`src/rtl/lcd_timing_controller.sv`:
```
// LCD scan timing generator: dot/line counters, PPU mode, LY, LY/LYC
// coincidence, pixel coordinate strobe and VBlank/STAT interrupt requests.
module lcd_timing_controller #(
    parameter int DOTS_PER_LINE = 456,
    parameter int OAM_DOTS      = 80,
    parameter int XFER_DOTS     = 172,
    parameter int FETCH_LEAD    = 12,
    parameter int VISIBLE_LINES = 144,
    parameter int TOTAL_LINES   = 154
) (
    input  logic       clock,
    input  logic       reset_n,
    input  logic       dot_en,
    input  logic       lcd_enable,
    input  logic [7:0] lyc,
    input  logic [3:0] stat_ie,
    output logic [7:0] ly,
    output logic [1:0] mode,
    output logic       coincidence,
    output logic       pixel_valid,
    output logic [7:0] pixel_x,
    output logic       line_start,
    output logic       frame_start,
    output logic       vblank_irq,
    output logic       stat_irq
);

    localparam logic [1:0] MODE_HBLANK = 2'd0;
    localparam logic [1:0] MODE_VBLANK = 2'd1;
    localparam logic [1:0] MODE_OAM    = 2'd2;
    localparam logic [1:0] MODE_XFER   = 2'd3;

    localparam logic [8:0] DOT_LAST     = 9'(DOTS_PER_LINE - 1);
    localparam logic [8:0] XFER_START   = 9'(OAM_DOTS);
    localparam logic [8:0] HBLANK_START = 9'(OAM_DOTS + XFER_DOTS);
    localparam logic [8:0] PIX_START    = 9'(OAM_DOTS + FETCH_LEAD);
    localparam logic [7:0] LINE_LAST    = 8'(TOTAL_LINES - 1);
    localparam logic [7:0] VBLANK_LINE  = 8'(VISIBLE_LINES);

    // p0: next counter values and their decode; p1: registered scan
    // position and outputs; p2: STAT line history and interrupt pulses.
    logic [8:0] dot_p0,  dot_p1;
    logic [7:0] line_p0, line_p1;
    logic [1:0] mode_p0, mode_p1;
    logic       pix_vld_p0;
    logic [7:0] pix_x_p0;
    logic       active_p1;   // counters are running (dot 0 already presented)
    logic       vld_p1;      // counters moved on the previous clock
    logic       stat_line;
    logic       stat_line_p2;

    function automatic logic [1:0] decode_mode(input logic [8:0] d, input logic [7:0] l);
        if (l >= VBLANK_LINE)
            return MODE_VBLANK;
        else if (d < XFER_START)
            return MODE_OAM;
        else if (d < HBLANK_START)
            return MODE_XFER;
        else
            return MODE_HBLANK;
    endfunction

    // Next-state: advance dot/line; the first dot after enable or reset is line 0, dot 0.
    always_comb begin
        dot_p0  = dot_p1;
        line_p0 = line_p1;
        if (!active_p1) begin
            dot_p0  = '0;
            line_p0 = '0;
        end else if (dot_p1 == DOT_LAST) begin
            dot_p0  = '0;
            line_p0 = (line_p1 == LINE_LAST) ? 8'd0 : line_p1 + 8'd1;
        end else begin
            dot_p0 = dot_p1 + 9'd1;
        end
        mode_p0 = decode_mode(dot_p0, line_p0);
    end

    // Output decode: pixel strobe for the upcoming dot and the current STAT line level.
    always_comb begin
        pix_vld_p0 = (mode_p0 == MODE_XFER) && (dot_p0 >= PIX_START);
        pix_x_p0   = pix_vld_p0 ? 8'(dot_p0 - PIX_START) : 8'd0;
        stat_line  = active_p1 &
                     ((stat_ie[3] & (line_p1 == lyc)) |
                      (stat_ie[2] & (mode_p1 == MODE_OAM)) |
                      (stat_ie[1] & (mode_p1 == MODE_VBLANK)) |
                      (stat_ie[0] & (mode_p1 == MODE_HBLANK)));
    end

    // State register: scan position, mode and per-dot outputs, updated on dot strobes.
    always_ff @(posedge clock or negedge reset_n) begin
        if (!reset_n) begin
            dot_p1      <= '0;
            line_p1     <= '0;
            mode_p1     <= MODE_HBLANK;
            active_p1   <= 1'b0;
            vld_p1      <= 1'b0;
            pixel_valid <= 1'b0;
            pixel_x     <= '0;
            line_start  <= 1'b0;
            frame_start <= 1'b0;
        end else if (!lcd_enable) begin
            dot_p1      <= '0;
            line_p1     <= '0;
            mode_p1     <= MODE_HBLANK;
            active_p1   <= 1'b0;
            vld_p1      <= 1'b0;
            pixel_valid <= 1'b0;
            pixel_x     <= '0;
            line_start  <= 1'b0;
            frame_start <= 1'b0;
        end else if (dot_en) begin
            dot_p1      <= dot_p0;
            line_p1     <= line_p0;
            mode_p1     <= mode_p0;
            active_p1   <= 1'b1;
            vld_p1      <= 1'b1;
            pixel_valid <= pix_vld_p0;
            pixel_x     <= pix_x_p0;
            line_start  <= (dot_p0 == 9'd0);
            frame_start <= (dot_p0 == 9'd0) && (line_p0 == 8'd0);
        end else begin
            vld_p1      <= 1'b0;
            line_start  <= 1'b0;
            frame_start <= 1'b0;
        end
    end

    // Interrupts: STAT rising-edge detect, VBlank entry pulse, LY/LYC compare.
    always_ff @(posedge clock or negedge reset_n) begin
        if (!reset_n) begin
            coincidence  <= 1'b0;
            stat_line_p2 <= 1'b0;
            stat_irq     <= 1'b0;
            vblank_irq   <= 1'b0;
        end else begin
            coincidence <= (line_p1 == lyc);
            if (!lcd_enable) begin
                stat_line_p2 <= 1'b0;
                stat_irq     <= 1'b0;
                vblank_irq   <= 1'b0;
            end else begin
                stat_line_p2 <= stat_line;
                stat_irq     <= stat_line & ~stat_line_p2;
                vblank_irq   <= vld_p1 && (line_p1 == VBLANK_LINE) && (dot_p1 == 9'd0);
            end
        end
    end

    assign ly   = line_p1;
    assign mode = mode_p1;

endmodule

```
`config.mk`:
```
export PLATFORM = ihp-sg13g2
export DESIGN_NAME = lcd_timing_controller
export DESIGN_NICKNAME = d
export VERILOG_FILES = /design/src/rtl/lcd_timing_controller.sv
export SDC_FILE = /design/constraint.sdc
export NUM_CORES = 1
export LEC_CHECK = 0
export ABC_AREA = 1
export BUFFER_PORTS_ARGS = -buffer_cell sg13g2_buf_2
export CAP_MARGIN = 20
export CORE_MARGIN = 25
export CORE_UTILIZATION = 56
export DETAILED_ROUTE_END_ITERATION = 12
export PLACE_DENSITY = 0.81
export SLEW_MARGIN = 20
export SYNTH_ARGS = -nofsm -noshare
export SYNTH_HDL_FRONTEND = slang
export SYNTH_SLANG_ARGS = --single-unit
export TNS_END_PERCENT = 30
```
`constraint.sdc`:
```
create_clock -name clock -period 1.96 [get_ports clock]
set_input_delay 0.392 -clock clock [delete_from_list [all_inputs] [get_ports clock]]
set_output_delay 0.392 -clock clock [all_outputs]
set_load 0.02 [all_outputs]
```
# Word level (Yosys, flattened, before mapping)
# Index checks and enable logic that the tools add are counted.
# classes
n_addsub	3
multipliers	0
div_mod_pow	0
order_cmp	4
eq_ne	8
shifts	0
n_mux	30
n_bitwise	10
n_reduce_logical	8
# ops
cell	n
2-to-1 mux 8 bit	8
2-to-1 mux 9 bit	4
zero test 9 bit	2
== test 8 bit, second input constant	2
2-to-1 mux 1 bit	13
2-to-1 mux 2 bit	5
adder 9 x 1 -> 9 bit, second input constant	1
== test 9 bit, second input constant	1
greater-or-equal comparator 9 x 7 -> 1 bit, second input constant	1
< comparator 9 x 7 -> 1 bit, second input constant	1
< comparator 9 x 8 -> 1 bit, second input constant	1
adder 8 x 1 -> 8 bit, second input constant	1
== test 8 bit	1
greater-or-equal comparator 8 bit, second input constant	1
zero test 8 bit	1
subtractor 8 x 7 -> 8 bit, second input constant	1
AND 1 bit	6
== test 2 bit, second input constant	2
logical AND 1 bit	4
bitwise OR 1 bit	3
== test 2 x 1 -> 1 bit, second input constant	1
zero test 2 bit	1
inequality test 2 bit, second input constant	1
inverter 1 bit	1
# totals
regBits	36
latch_bits	0
mem_bits_rw	0
mem_bits_ro	0
inputBits	16
output_inout_bits	24
wordCells	76
memories	0

# Longest topological paths before layout
# Gate-level depths: netlist of the first run.
# logic_depth
ltp_word	12
ltp_mapped	15
depth_no_buf	15

# Least setup slack after synthesis of the first run
# No wires, ideal clock.
# synth_path
kind	register to register
start	reg dot_p1[0]
end	reg pixel_x[2]
setup_ns	0.118
t_arrival_ns	1.390
required_ns	1.842
setup_slack_ns	0.452
stages_incl_launch_ff	15
n_path_buf	0
period_less_slack_ns	1.508
cell_sequence	dfrbpq_1 -> nand2_2 -> nor2_2 -> nand4_1 -> nor3_2 -> nand3_1 -> nand2_1 -> nor2b_2 -> nor2b_2 -> nand2_2 -> nand2_2 -> nand3_1 -> nor2b_2 -> nand3_1 -> nand2_1
# synth_via
elab_chain_len	12
elab_cells_between_ends	19
cone_classes	add/sub: 2; order compare: 4; eq/ne: 2; mux: 10; reduce/logical: 1
# synth_lines
item	line_no	source
from (decl)	42	logic [8:0] dot_p0, dot_p1;
from (signal assigned)	113	dot_p1 <= dot_p0;
adder 9 x 1 -> 9 bit or == test 9 bit (tied branches)	74, 70	
2-to-1 mux 9 bit	70	end else if (dot_p1 == DOT_LAST) begin
2-to-1 mux 9 bit	67	if (!active_p1) begin
< comparator 9 x 8 -> 1 bit	57	else if (d < HBLANK_START)
2-to-1 mux 2 bit	57	
2-to-1 mux 2 bit	55	else if (d < XFER_START)
2-to-1 mux 2 bit	53	if (l >= VBLANK_LINE)
== test 2 bit	81	pix_vld_p0 = (mode_p0 == MODE_XFER) && (dot_p0 >= PIX_START);
logical AND 1 bit	81	
2-to-1 mux 8 bit *	82	pix_x_p0 = pix_vld_p0 ? 8'(dot_p0 - PIX_START) : 8'd0;
2-to-1 mux 8 bit *	112	end else if (dot_en) begin
2-to-1 mux 8 bit *	102	end else if (!lcd_enable) begin
to (signal assigned)	119	pixel_x <= pix_x_p0;
to (decl)	21	output logic [7:0] pixel_x,
# Mark *: on every way between the ends. The rest lies on a longest branch, timed or not. The select of a mux whose other input is x is not followed.
# A chain may end at the register's enable or synchronous reset.

# Worst setup path after layout of the first run
# layout_path
start	reg dot_p1[3]
end	reg pixel_x[7]
# Same word-level chain as after synthesis.

==> results of run 1 <==
==> where the power goes <==
group          switching [mW]  internal, mW  total [mW]
Clock                   0.173         0.174       0.347
Sequential            0.00410          1.00        1.01
Combinational          0.0456        0.0253      0.0709
Total                   0.222          1.20        1.42
==> area by class of cell <==
class	count	share of cell area [%]
multi-input cells	183	39.2
inverters	34	4.35
repair buffers	60	11.9
clock buffers	9	3.04
clock inverters	4	0.507
flip-flops and latches	36	41.1
==> synthesized netlist by cell type (2+ instances only) <==
library cell  instances  area [sq um]
nor4_1                2          21.8
nand3_1              17           154
a21o_1                2          25.4
xor2_1                4          58.1
nor3_1               10          90.7
nor2b_2               4          50.8
a21oi_1               6          54.4
nor2b_1               2          18.1
buf_1                 4          29.0
nand2_1              56           406
nor2_2                3          32.7
nand2_2               5          54.4
dfrbpq_1             36          1760
nor3_2                2          32.7
o21ai_1              23           209
inv_1                33           180
nand2b_1              6          54.4
xnor2_1               8           116
nor2_1               21           152
nand4_1               8          87.1
==> final timing paths <==
kind / end / slack [ps] / cells after the start
worst max-delay path: pixel_x[7] / 170 / 14
worst min register to register: stat_irq / 240 / 1
max in group asynchronous: ly[3] / 1170 / 3
min in group asynchronous: pixel_x[6] / 340 / 1
worst min-delay path: stat_irq / 240 / 1
worst max register to register: pixel_x[7] / 170 / 14
==> routing by layer <==
metal   share of wire (%)  global-route usage, %
Metal3                 47                   10.0
Metal2                 47                   14.9
Metal4                5.4                      0
Metal5              0.053                      0
==> state kept, by name, summed over array words and instances, names as in the netlist, 2 cells and up <==
register and flops:
pixel_x 8, dot_p1 9, ly 8, mode 2
==> stage by stage <==
step                area, sq um  std cells  power (mW)  setup slack [ps]
floorplan                  3650        257        1.05               452
global placement           4090        308        1.09               194
detailed placement         4090        308        1.09              93.6
CTS                        4240        321        1.43              76.1
global route               4290        326        1.47             -8.39
finish                     4290        326        1.42               166
==> cell families after synthesis <==
kind of cell | synth area share, %
AND/OR/NAND/NOR | 33.0
buffers and inverters | 5.92
flip-flops | 48.4
AO/OA/AOI/OAI | 7.91
XOR/XNOR | 4.78
==> timing repair <==
item | in CTS | in global routing
gates resized for setup | 0 | 4
setup endpoints to repair | 0 | 8
endpoints found under the hold margin | 0 | 0
setup buffers | 0 | 5
==> cell usage in the layout (no fill, tap or decap) <==
| cell | instances |
|---|---|
| nand4_1 | 8 |
| nor2b_2 | 4 |
| nand2_2 | 5 |
| and2_1 | 1 |
| buf_1 | 19 |
| nand2_1 | 56 |
| o21ai_1 | 23 |
| nor2_1 | 20 |
| nor2b_1 | 2 |
| buf_2 | 41 |
| a21oi_2 | 2 |
| inv_2 | 1 |
| nor3_2 | 2 |
| nand2b_1 | 6 |
| xor2_1 | 4 |
| and4_1 | 1 |
| and3_1 | 1 |
| nor4_1 | 2 |
| xnor2_1 | 8 |
| nor3_1 | 10 |
| buf_4 | 9 |
| a21oi_1 | 4 |
| a21o_1 | 2 |
| inv_1 | 37 |
| dfrbpq_1 | 36 |
| nand3b_1 | 1 |
| nand3_1 | 17 |
| nor2_2 | 4 |
==> metrics.csv, run 1 <==
metric,value,unit
status,"complete, no violations",
via_per_inst,6.01,
nWellTaps,0,
setup_viol,0,
drt-total-wl,7530,um
timing.rr.start,dot_p1[3],
max_freq,557,MHz
synthToLayoutAreaGrowth,17.8,%
final.setup.tns,0,ps
critPathArrivalTime,1900,ps
crit_path_max_incr_delay,230,ps
cp_num_buf_inv,1,
clkLatencyLatePin,220,ps
fin_crit,1790,ps
ant_nets,0,
path_max_fanout,8,
slew_headroom,87.2,%
tritoncts,done,
irDropWorstVdd,2600,uV
regArea,1760,sq um
cpMaxStageDelayCell,dfrbpq_1,
clock_path_buffers,2,
skew,4.42,ps
clock-sinks,36,
cp-startpoint,dot_p1[3],
crit_family,simple AND/OR/NAND/NOR gates,
fp.dieW,131,um
tightestPinTransition,320,ps
synth_area_per_cell,14.2,sq um
cp-end-kind,flop,
dr.pass1.iters,4,
path_clk_slew,40,ps
hp-class,flop to flop,
crit_chain,nor3_1 -> nand2_1 -> nor3_2 -> nand4_1 -> nor3_1 -> nand3_1 -> nand2_1 -> nor2b_2 -> nand2_2 -> nand3_1 -> nor2b_2 -> buf_2 -> nand3_1 -> nand2_1,
worstSetupPathType,flop to flop,
htreeDepth,3,
ys_types,25,
core,6060,sq um
fin_crit_sh,91.6,%
drive_gt1_share,20.9,%
dp_hpwl,6010,um
yosysSeqAreaShare,48.4,%
cp-start-kind,flop,
track_usage,6.11,%
wl_metal4,404,um
fanout_violations,0,
wl_per_cell,23.1,um
fin_nets,340,
crit_required,2060,ps
n_antenna_cell,0,
hold_buffers,0,
grt_pass1_wl,12000,um
wl_metal2,3560,um
n_fill_cell,295,
p_leak,132,nW
io_buffers,39,
final_hold_viol_count,0,
synth_seq_cells,36,
synth_flop_cell,dfrbpq_1,
min-delay-start,stat_line_p2,
overflow,0,
dieHeight,131,um
wl_metal3,3560,um
p_per_area,332,nW/um^2
first_global_vias,1924,
io-pin-count,40,
syn_nets,273,
routabilityCongestion,0.508,
antenna_found_initial,0,
multi_input_comb_area,1680,sq um
fin_util,70.9,%
rows,20,
dr_total_vias,1959,
drcViolationCount,0,
drv_cap,0,
synthesis.instances,257,
cts_buffers,9,
slew_violations,0,
drt_iter0_drc,185,
grt_max_degree,9,
synth.yosys.warnings,1,
whs,237,ps
fp.dieArea,17100,sq um
cts_root_buffer,buf_4,
initial_core_util,60.2,%
syn_area,3650,sq um
No activity file was read; power rests on OpenSTA's default activity.
==> run 2: changes to the inputs <==
- CORE_UTILIZATION: 56 -> 45
- PLACE_DENSITY: 0.81 -> 0.67
==> metrics.csv, run 2 (synthesized netlist as in run 1, its figures left out) <==
metric,value,unit
fp.dieW,140,um
worst_slack,173,ps
cts_buffers,9,
tightestPinTransition,347,ps
n_antenna_cell,0,
worstHoldEndpoint,stat_irq,
fin_cells,325,
placedCellCount,308,
grt_setup_unrepaired,no,
htreeDepth,3,
hold_buffers,0,
whs,241,ps
largest_reg_flops,9,
critPathArrivalTime,1900,ps
final_hold_viol_count,0,
drt_iter0_drc,165,
power.total,1.42,mW
p_clk_share,24.2,%
synthToLayoutAreaGrowth,17.2,%
finalInstanceArea,4270,sq um
dr_total_vias,1870,
swShare,15.4,%
wl_per_cell,23.2,um
cts_root_buffer,buf_4,
clock_path_buffers,2,
n_fill_cell,454,
routabilityCongestion,0.536,
rrSetupSlack,170,ps
tritoncts,done,
dr.pass1.iters,4,
wl_metal4,302,um
drcViolationCount,0,
max_freq,560,MHz
regToRegEndpoint,pixel_x[3],
power_frac_comb,5.0,%
dp_slack,127,ps
ant_nets,0,
whs_path_depth,1,
grt_max_degree,9,
timing.rr.start,dot_p1[0],
fin_crit,1790,ps
wl_metal2,3530,um
irDropWorstVdd,3150,uV
drt-total-wl,7530,um
io-pin-count,40,
placedInstanceArea,4090,sq um
rows,23,
fin_nets,339,
skew,5.17,ps
cp-end-kind,flop,
path_clk_slew,40,ps
min-delay-start,stat_line_p2,
fanout_violations,0,
drv_cap,0,
overflow,0,
multi_input_comb_area,1670,sq um
first_global_vias,1910,
fp.dieArea,19600,sq um
p_int,1.20,mW
final.setup.tns,0,ps
grt_pass1_wl,11800,um
regArea,1760,sq um
nWellTaps,0,
regMostFlops,dot_p1,
p_leak,234,nW
fin_util,55.1,%
hp-class,flop to flop,
io_buffers,39,
worstSetupPathType,flop to flop,
p_sw,0.219,mW
final_common_cell,nand2_1,
p_per_area,332,nW/um^2
via_per_inst,5.75,
drive_gt1_share,20.3,%
antenna_found_initial,0,
setup_viol,0,
wl_metal3,3700,um
track_usage,5.48,%
slew_headroom,86.2,%
status,"complete, no violations",
seqPwrFrac,70.9,%
path_max_fanout,8,
layout_common_cells,"nand2_1 (56), buf_2 (42), inv_1 (37)",
cp-start-kind,flop,
dp_hpwl,6030,um
clkLatencyLatePin,230,ps
ff2ff_path_depth,14,
crit_required,2070,ps
dieHeight,140,um
top_layer,Metal4,
slew_violations,0,
core,7760,sq um
fin_crit_sh,91.2,%
clock-sinks,36,
initial_core_util,47.0,%
## run 2: critical path, stage by stage, from the launching register on
cell	delay, ps
dfrbpq_1	210
nand2_2	70
nor2_2	140
nand2_2	90
nor2_2	90
nand2_2	90
o21ai_1	100
nand3_1	200
nor2b_1	140
o21ai_1	60
nand3_1	140
nor2b_2	70
buf_2	130
nand3_1	80
nand2_1	50
## run 2: layout make-up
class / count / share of cell area [%]
clock buffers: 9 / 3.06
inverters: 34 / 4.37
clock inverters: 4 / 0.509
multi-input cells: 183 / 39.0
flip-flops and latches: 36 / 41.3
repair buffers: 59 / 11.8
## run 2: repair_timing
item                                   in CTS  in global routing
setup buffers                               0                  4
setup endpoints to repair                   0                  8
endpoints found under the hold margin       0                  0
resized for setup                           0                  1
## run 2: worst max path at each step
stage                     startpoint          to  depth (start not counted)
after floorplan            dot_p1[0]  pixel_x[2]                         14
after global placement     dot_p1[0]  pixel_x[3]                         14
after detailed placement   dot_p1[0]  pixel_x[6]                         15
after CTS                  dot_p1[0]  pixel_x[3]                         15
after global routing       dot_p1[0]  pixel_x[3]                         15
final                      dot_p1[0]  pixel_x[3]                         14
## run 2: power groups by stage
stage	clock network, mW	registers [mW]	logic [mW]
floorplan	0	1.02	0.0278
global placement	0	1.02	0.0715
detailed placement	0	1.02	0.0713
CTS	0.351	1.01	0.0714
global route	0.384	1.01	0.0789
finish	0.343	1.01	0.0708
## run 2: metal layers
layer   global-route usage, %  up-vias
Metal1                      -     1002
Metal2                   12.7      831
Metal3                   9.46       37
Metal4                  0.142        0
Metal5                      0        -
==> run 3: changes to the inputs <==
- ABC_AREA: 1 -> default
- CORE_ASPECT_RATIO: default -> 0.5
- PLACE_DENSITY: 0.67 -> 0.66
- TNS_END_PERCENT: 30 -> 50
==> metrics.csv, run 3 <==
metric,value,unit
crit_family,simple AND/OR/NAND/NOR gates,
yosys.area_share.simple,29.7,%
synth_xor_area_share,4.97,%
n_fill_cell,567,
synthToLayoutAreaGrowth,12.4,%
skew,4.39,ps
ys_top_cells_by_count,"nor2_1 (39), dfrbpq_1 (36), nand2_1 (27)",
irDropWorstVdd,9740,uV
regMostFlops,dot_p1,
dp_hpwl,7590,um
final_hold_viol_count,0,
endpoint,pixel_x[4],
dieHeight,120,um
crit_required,2000,ps
cts_resized,0,
overflow,0,
ys_types,37,
cts_root_buffer,buf_8,
io_buffers,39,
setup_viol,0,
p_leak,300,nW
cts_buffers,9,
fin_nets,368,
hold_buffers,0,
synthesis.instances,289,
first_global_vias,2363,
hp-class,flop to flop,
synth_seq_cells,36,
muxShareOfSynthArea,2.07,%
cp-startpoint,dot_p1[8],
path_max_fanout,7,
synth_flop_cell,dfrbpq_1,
max_freq,595,MHz
antenna_found_initial,0,
syn_area,4380,sq um
yosys.area.top_type,dfrbpq_1,
yosysMostFrequentCell,nor2_1,
drcViolationCount,0,
p_clk_share,33.4,%
clock_path_buffers,2,
tritoncts,done,
fanout_violations,0,
timing.rr.start,dot_p1[8],
status,"complete, no violations",
p_sw,0.272,mW
routabilityCongestion,0.500,
whs_path_depth,1,
syn_nets,305,
grt_max_degree,9,
ys_top_cells_by_area,"dfrbpq_1 (40%), nor2_1 (6.5%), o21ai_1 (5.0%), nand2_1 (4.5%), xnor2_1 (4.3%)",
synth_compound_area_share,15.4,%
critical_path_cell_count,7,
initial_core_util,46.4,%
critPathArrivalTime,1730,ps
drive_gt1_share,17.5,%
regToRegEndpoint,pixel_x[4],
yosysSeqAreaShare,40.3,%
synth_top_cell_area_share,40.3,%
drv_cap,0,
rows,18,
nWellTaps,0,
final.setup.tns,0,ps
ant_nets,0,
swShare,16.5,%
p_int,1.38,mW
io-pin-count,40,
track_usage,5.78,%
cts_setup_buffers,0,
fp.dieArea,22700,sq um
via_per_inst,6.53,
drt_iter0_drc,122,
fin_cells,354,
core,9440,sq um
placedCellCount,341,
drt-total-wl,9590,um
cpMostUsedCell,nand4_1,
n_antenna_cell,0,
dr.pass1.iters,4,
fin_crit_sh,85.8,%
tightestPinTransition,404,ps
dr_total_vias,2312,
crit_path_max_incr_delay,350,ps
fp.dieW,190,um
clock-sinks,36,
layout_common_cells,"nor2_1 (39), buf_2 (39), dfrbpq_1 (36)",
fin_util,52.2,%
wl_per_cell,27.1,um
synth.yosys.warnings,1,
p_per_area,335,nW/um^2
grt_pass1_wl,15100,um
largest_reg_flops,9,
seqPwrFrac,61.2,%
worstSetupPathType,flop to flop,
synth_area_per_cell,15.2,sq um
power_frac_comb,5.4,%
htreeDepth,3,
crit_chain,nand3b_1 -> nor4_2 -> buf_1 -> or4_2 -> nand4_1 -> nand4_1 -> o21ai_1,
grt_setup_unrepaired,no,
fin_crit,1680,ps
ff2ff_path_depth,7,
cp-start-kind,flop,
slew_headroom,83.9,%
synth_comb_area_leader,simple AND/OR/NAND/NOR gates,
path_clk_slew,30,ps
cp-end-kind,flop,
cpMaxStageDelayCell,nand4_1,
cp_num_buf_inv,1,
rrSetupSlack,280,ps
clkLatencyLatePin,170,ps
slew_violations,0,
-- run 3: cell types whose count changed after synthesis, moves of 5 or more --
| cell | before | now |
|---|---|---|
| nand2_1 | 56 | 27 |
| nand3_1 | 17 | 10 |
| a221oi_1 | 0 | 8 |
| and2_1 | 1 | 6 |
| mux2_1 | 0 | 5 |
| inv_1 | 33 | 9 |
| a22oi_1 | 0 | 8 |
| a21oi_1 | 6 | 18 |
| buf_8 | 0 | 7 |
| nor2_1 | 21 | 39 |
| xnor2_1 | 8 | 13 |
| nand2_2 | 5 | 0 |
-- run 3: logic make-up (layout without fill, tap and decap cells) --
kind of cell              after synthesis  in the layout
and+or+nand+nor                       139            139
AOI/OAI and AO/OA                      65             65
DFF                                    36             36
buffers and inverters                  29             94
xor gates and xnor gates               15             15
muxes                                   5              5
-- run 3: cell type report --
cell class              count  area (sq um)  area share [%]
flip-flops and latches     36          1760            35.8
clock inverters             4          21.8           0.442
multi-input cells         224          2290            46.4
clock buffers               9           212            4.31
repair buffers             71           586            11.9
inverters                  10          56.2            1.14
-- run 3: metrics by stage --
step                hold slack (ps)  cell area (sq um)  worst slack [ps]  total power [mW]
detailed placement              233               4690               279              1.11
global placement                231               4690               349              1.10
floorplan                       222               4380               469              1.06
global route                    251               4930              69.4              1.70
finish                          238               4930               278              1.65
CTS                             241               4930               268              1.66
-- run 3: how the worst min path moves through the flow --
stage | from | end
floorplan | stat_line_p2 | stat_irq
detailed placement | stat_line_p2 | stat_irq
global route | stat_line_p2 | stat_irq
finish | stat_line_p2 | stat_irq
CTS | stat_line_p2 | stat_irq
global placement | stat_line_p2 | stat_irq
-- run 3: routing by layer --
layer | track usage, % | vias to the layer above | routed length (um) | share of wire, %
Metal5 | 0 | - | 0 | 0
Metal4 | 0 | 0 | 354 | 3.7
Metal3 | 9.94 | 73 | 4650 | 49
Metal2 | 13.6 | 1053 | 4580 | 48
Metal1 | - | 1186 | - | -
-- run 3: power groups by stage --
stage               logic (mW)  registers [mW]  clock network [mW]
CTS                     0.0891            1.01               0.561
detailed placement      0.0886            1.02                   0
floorplan               0.0447            1.02                   0
global route            0.0983            1.01               0.589
finish                  0.0887            1.01               0.552
global placement        0.0867            1.02                   0
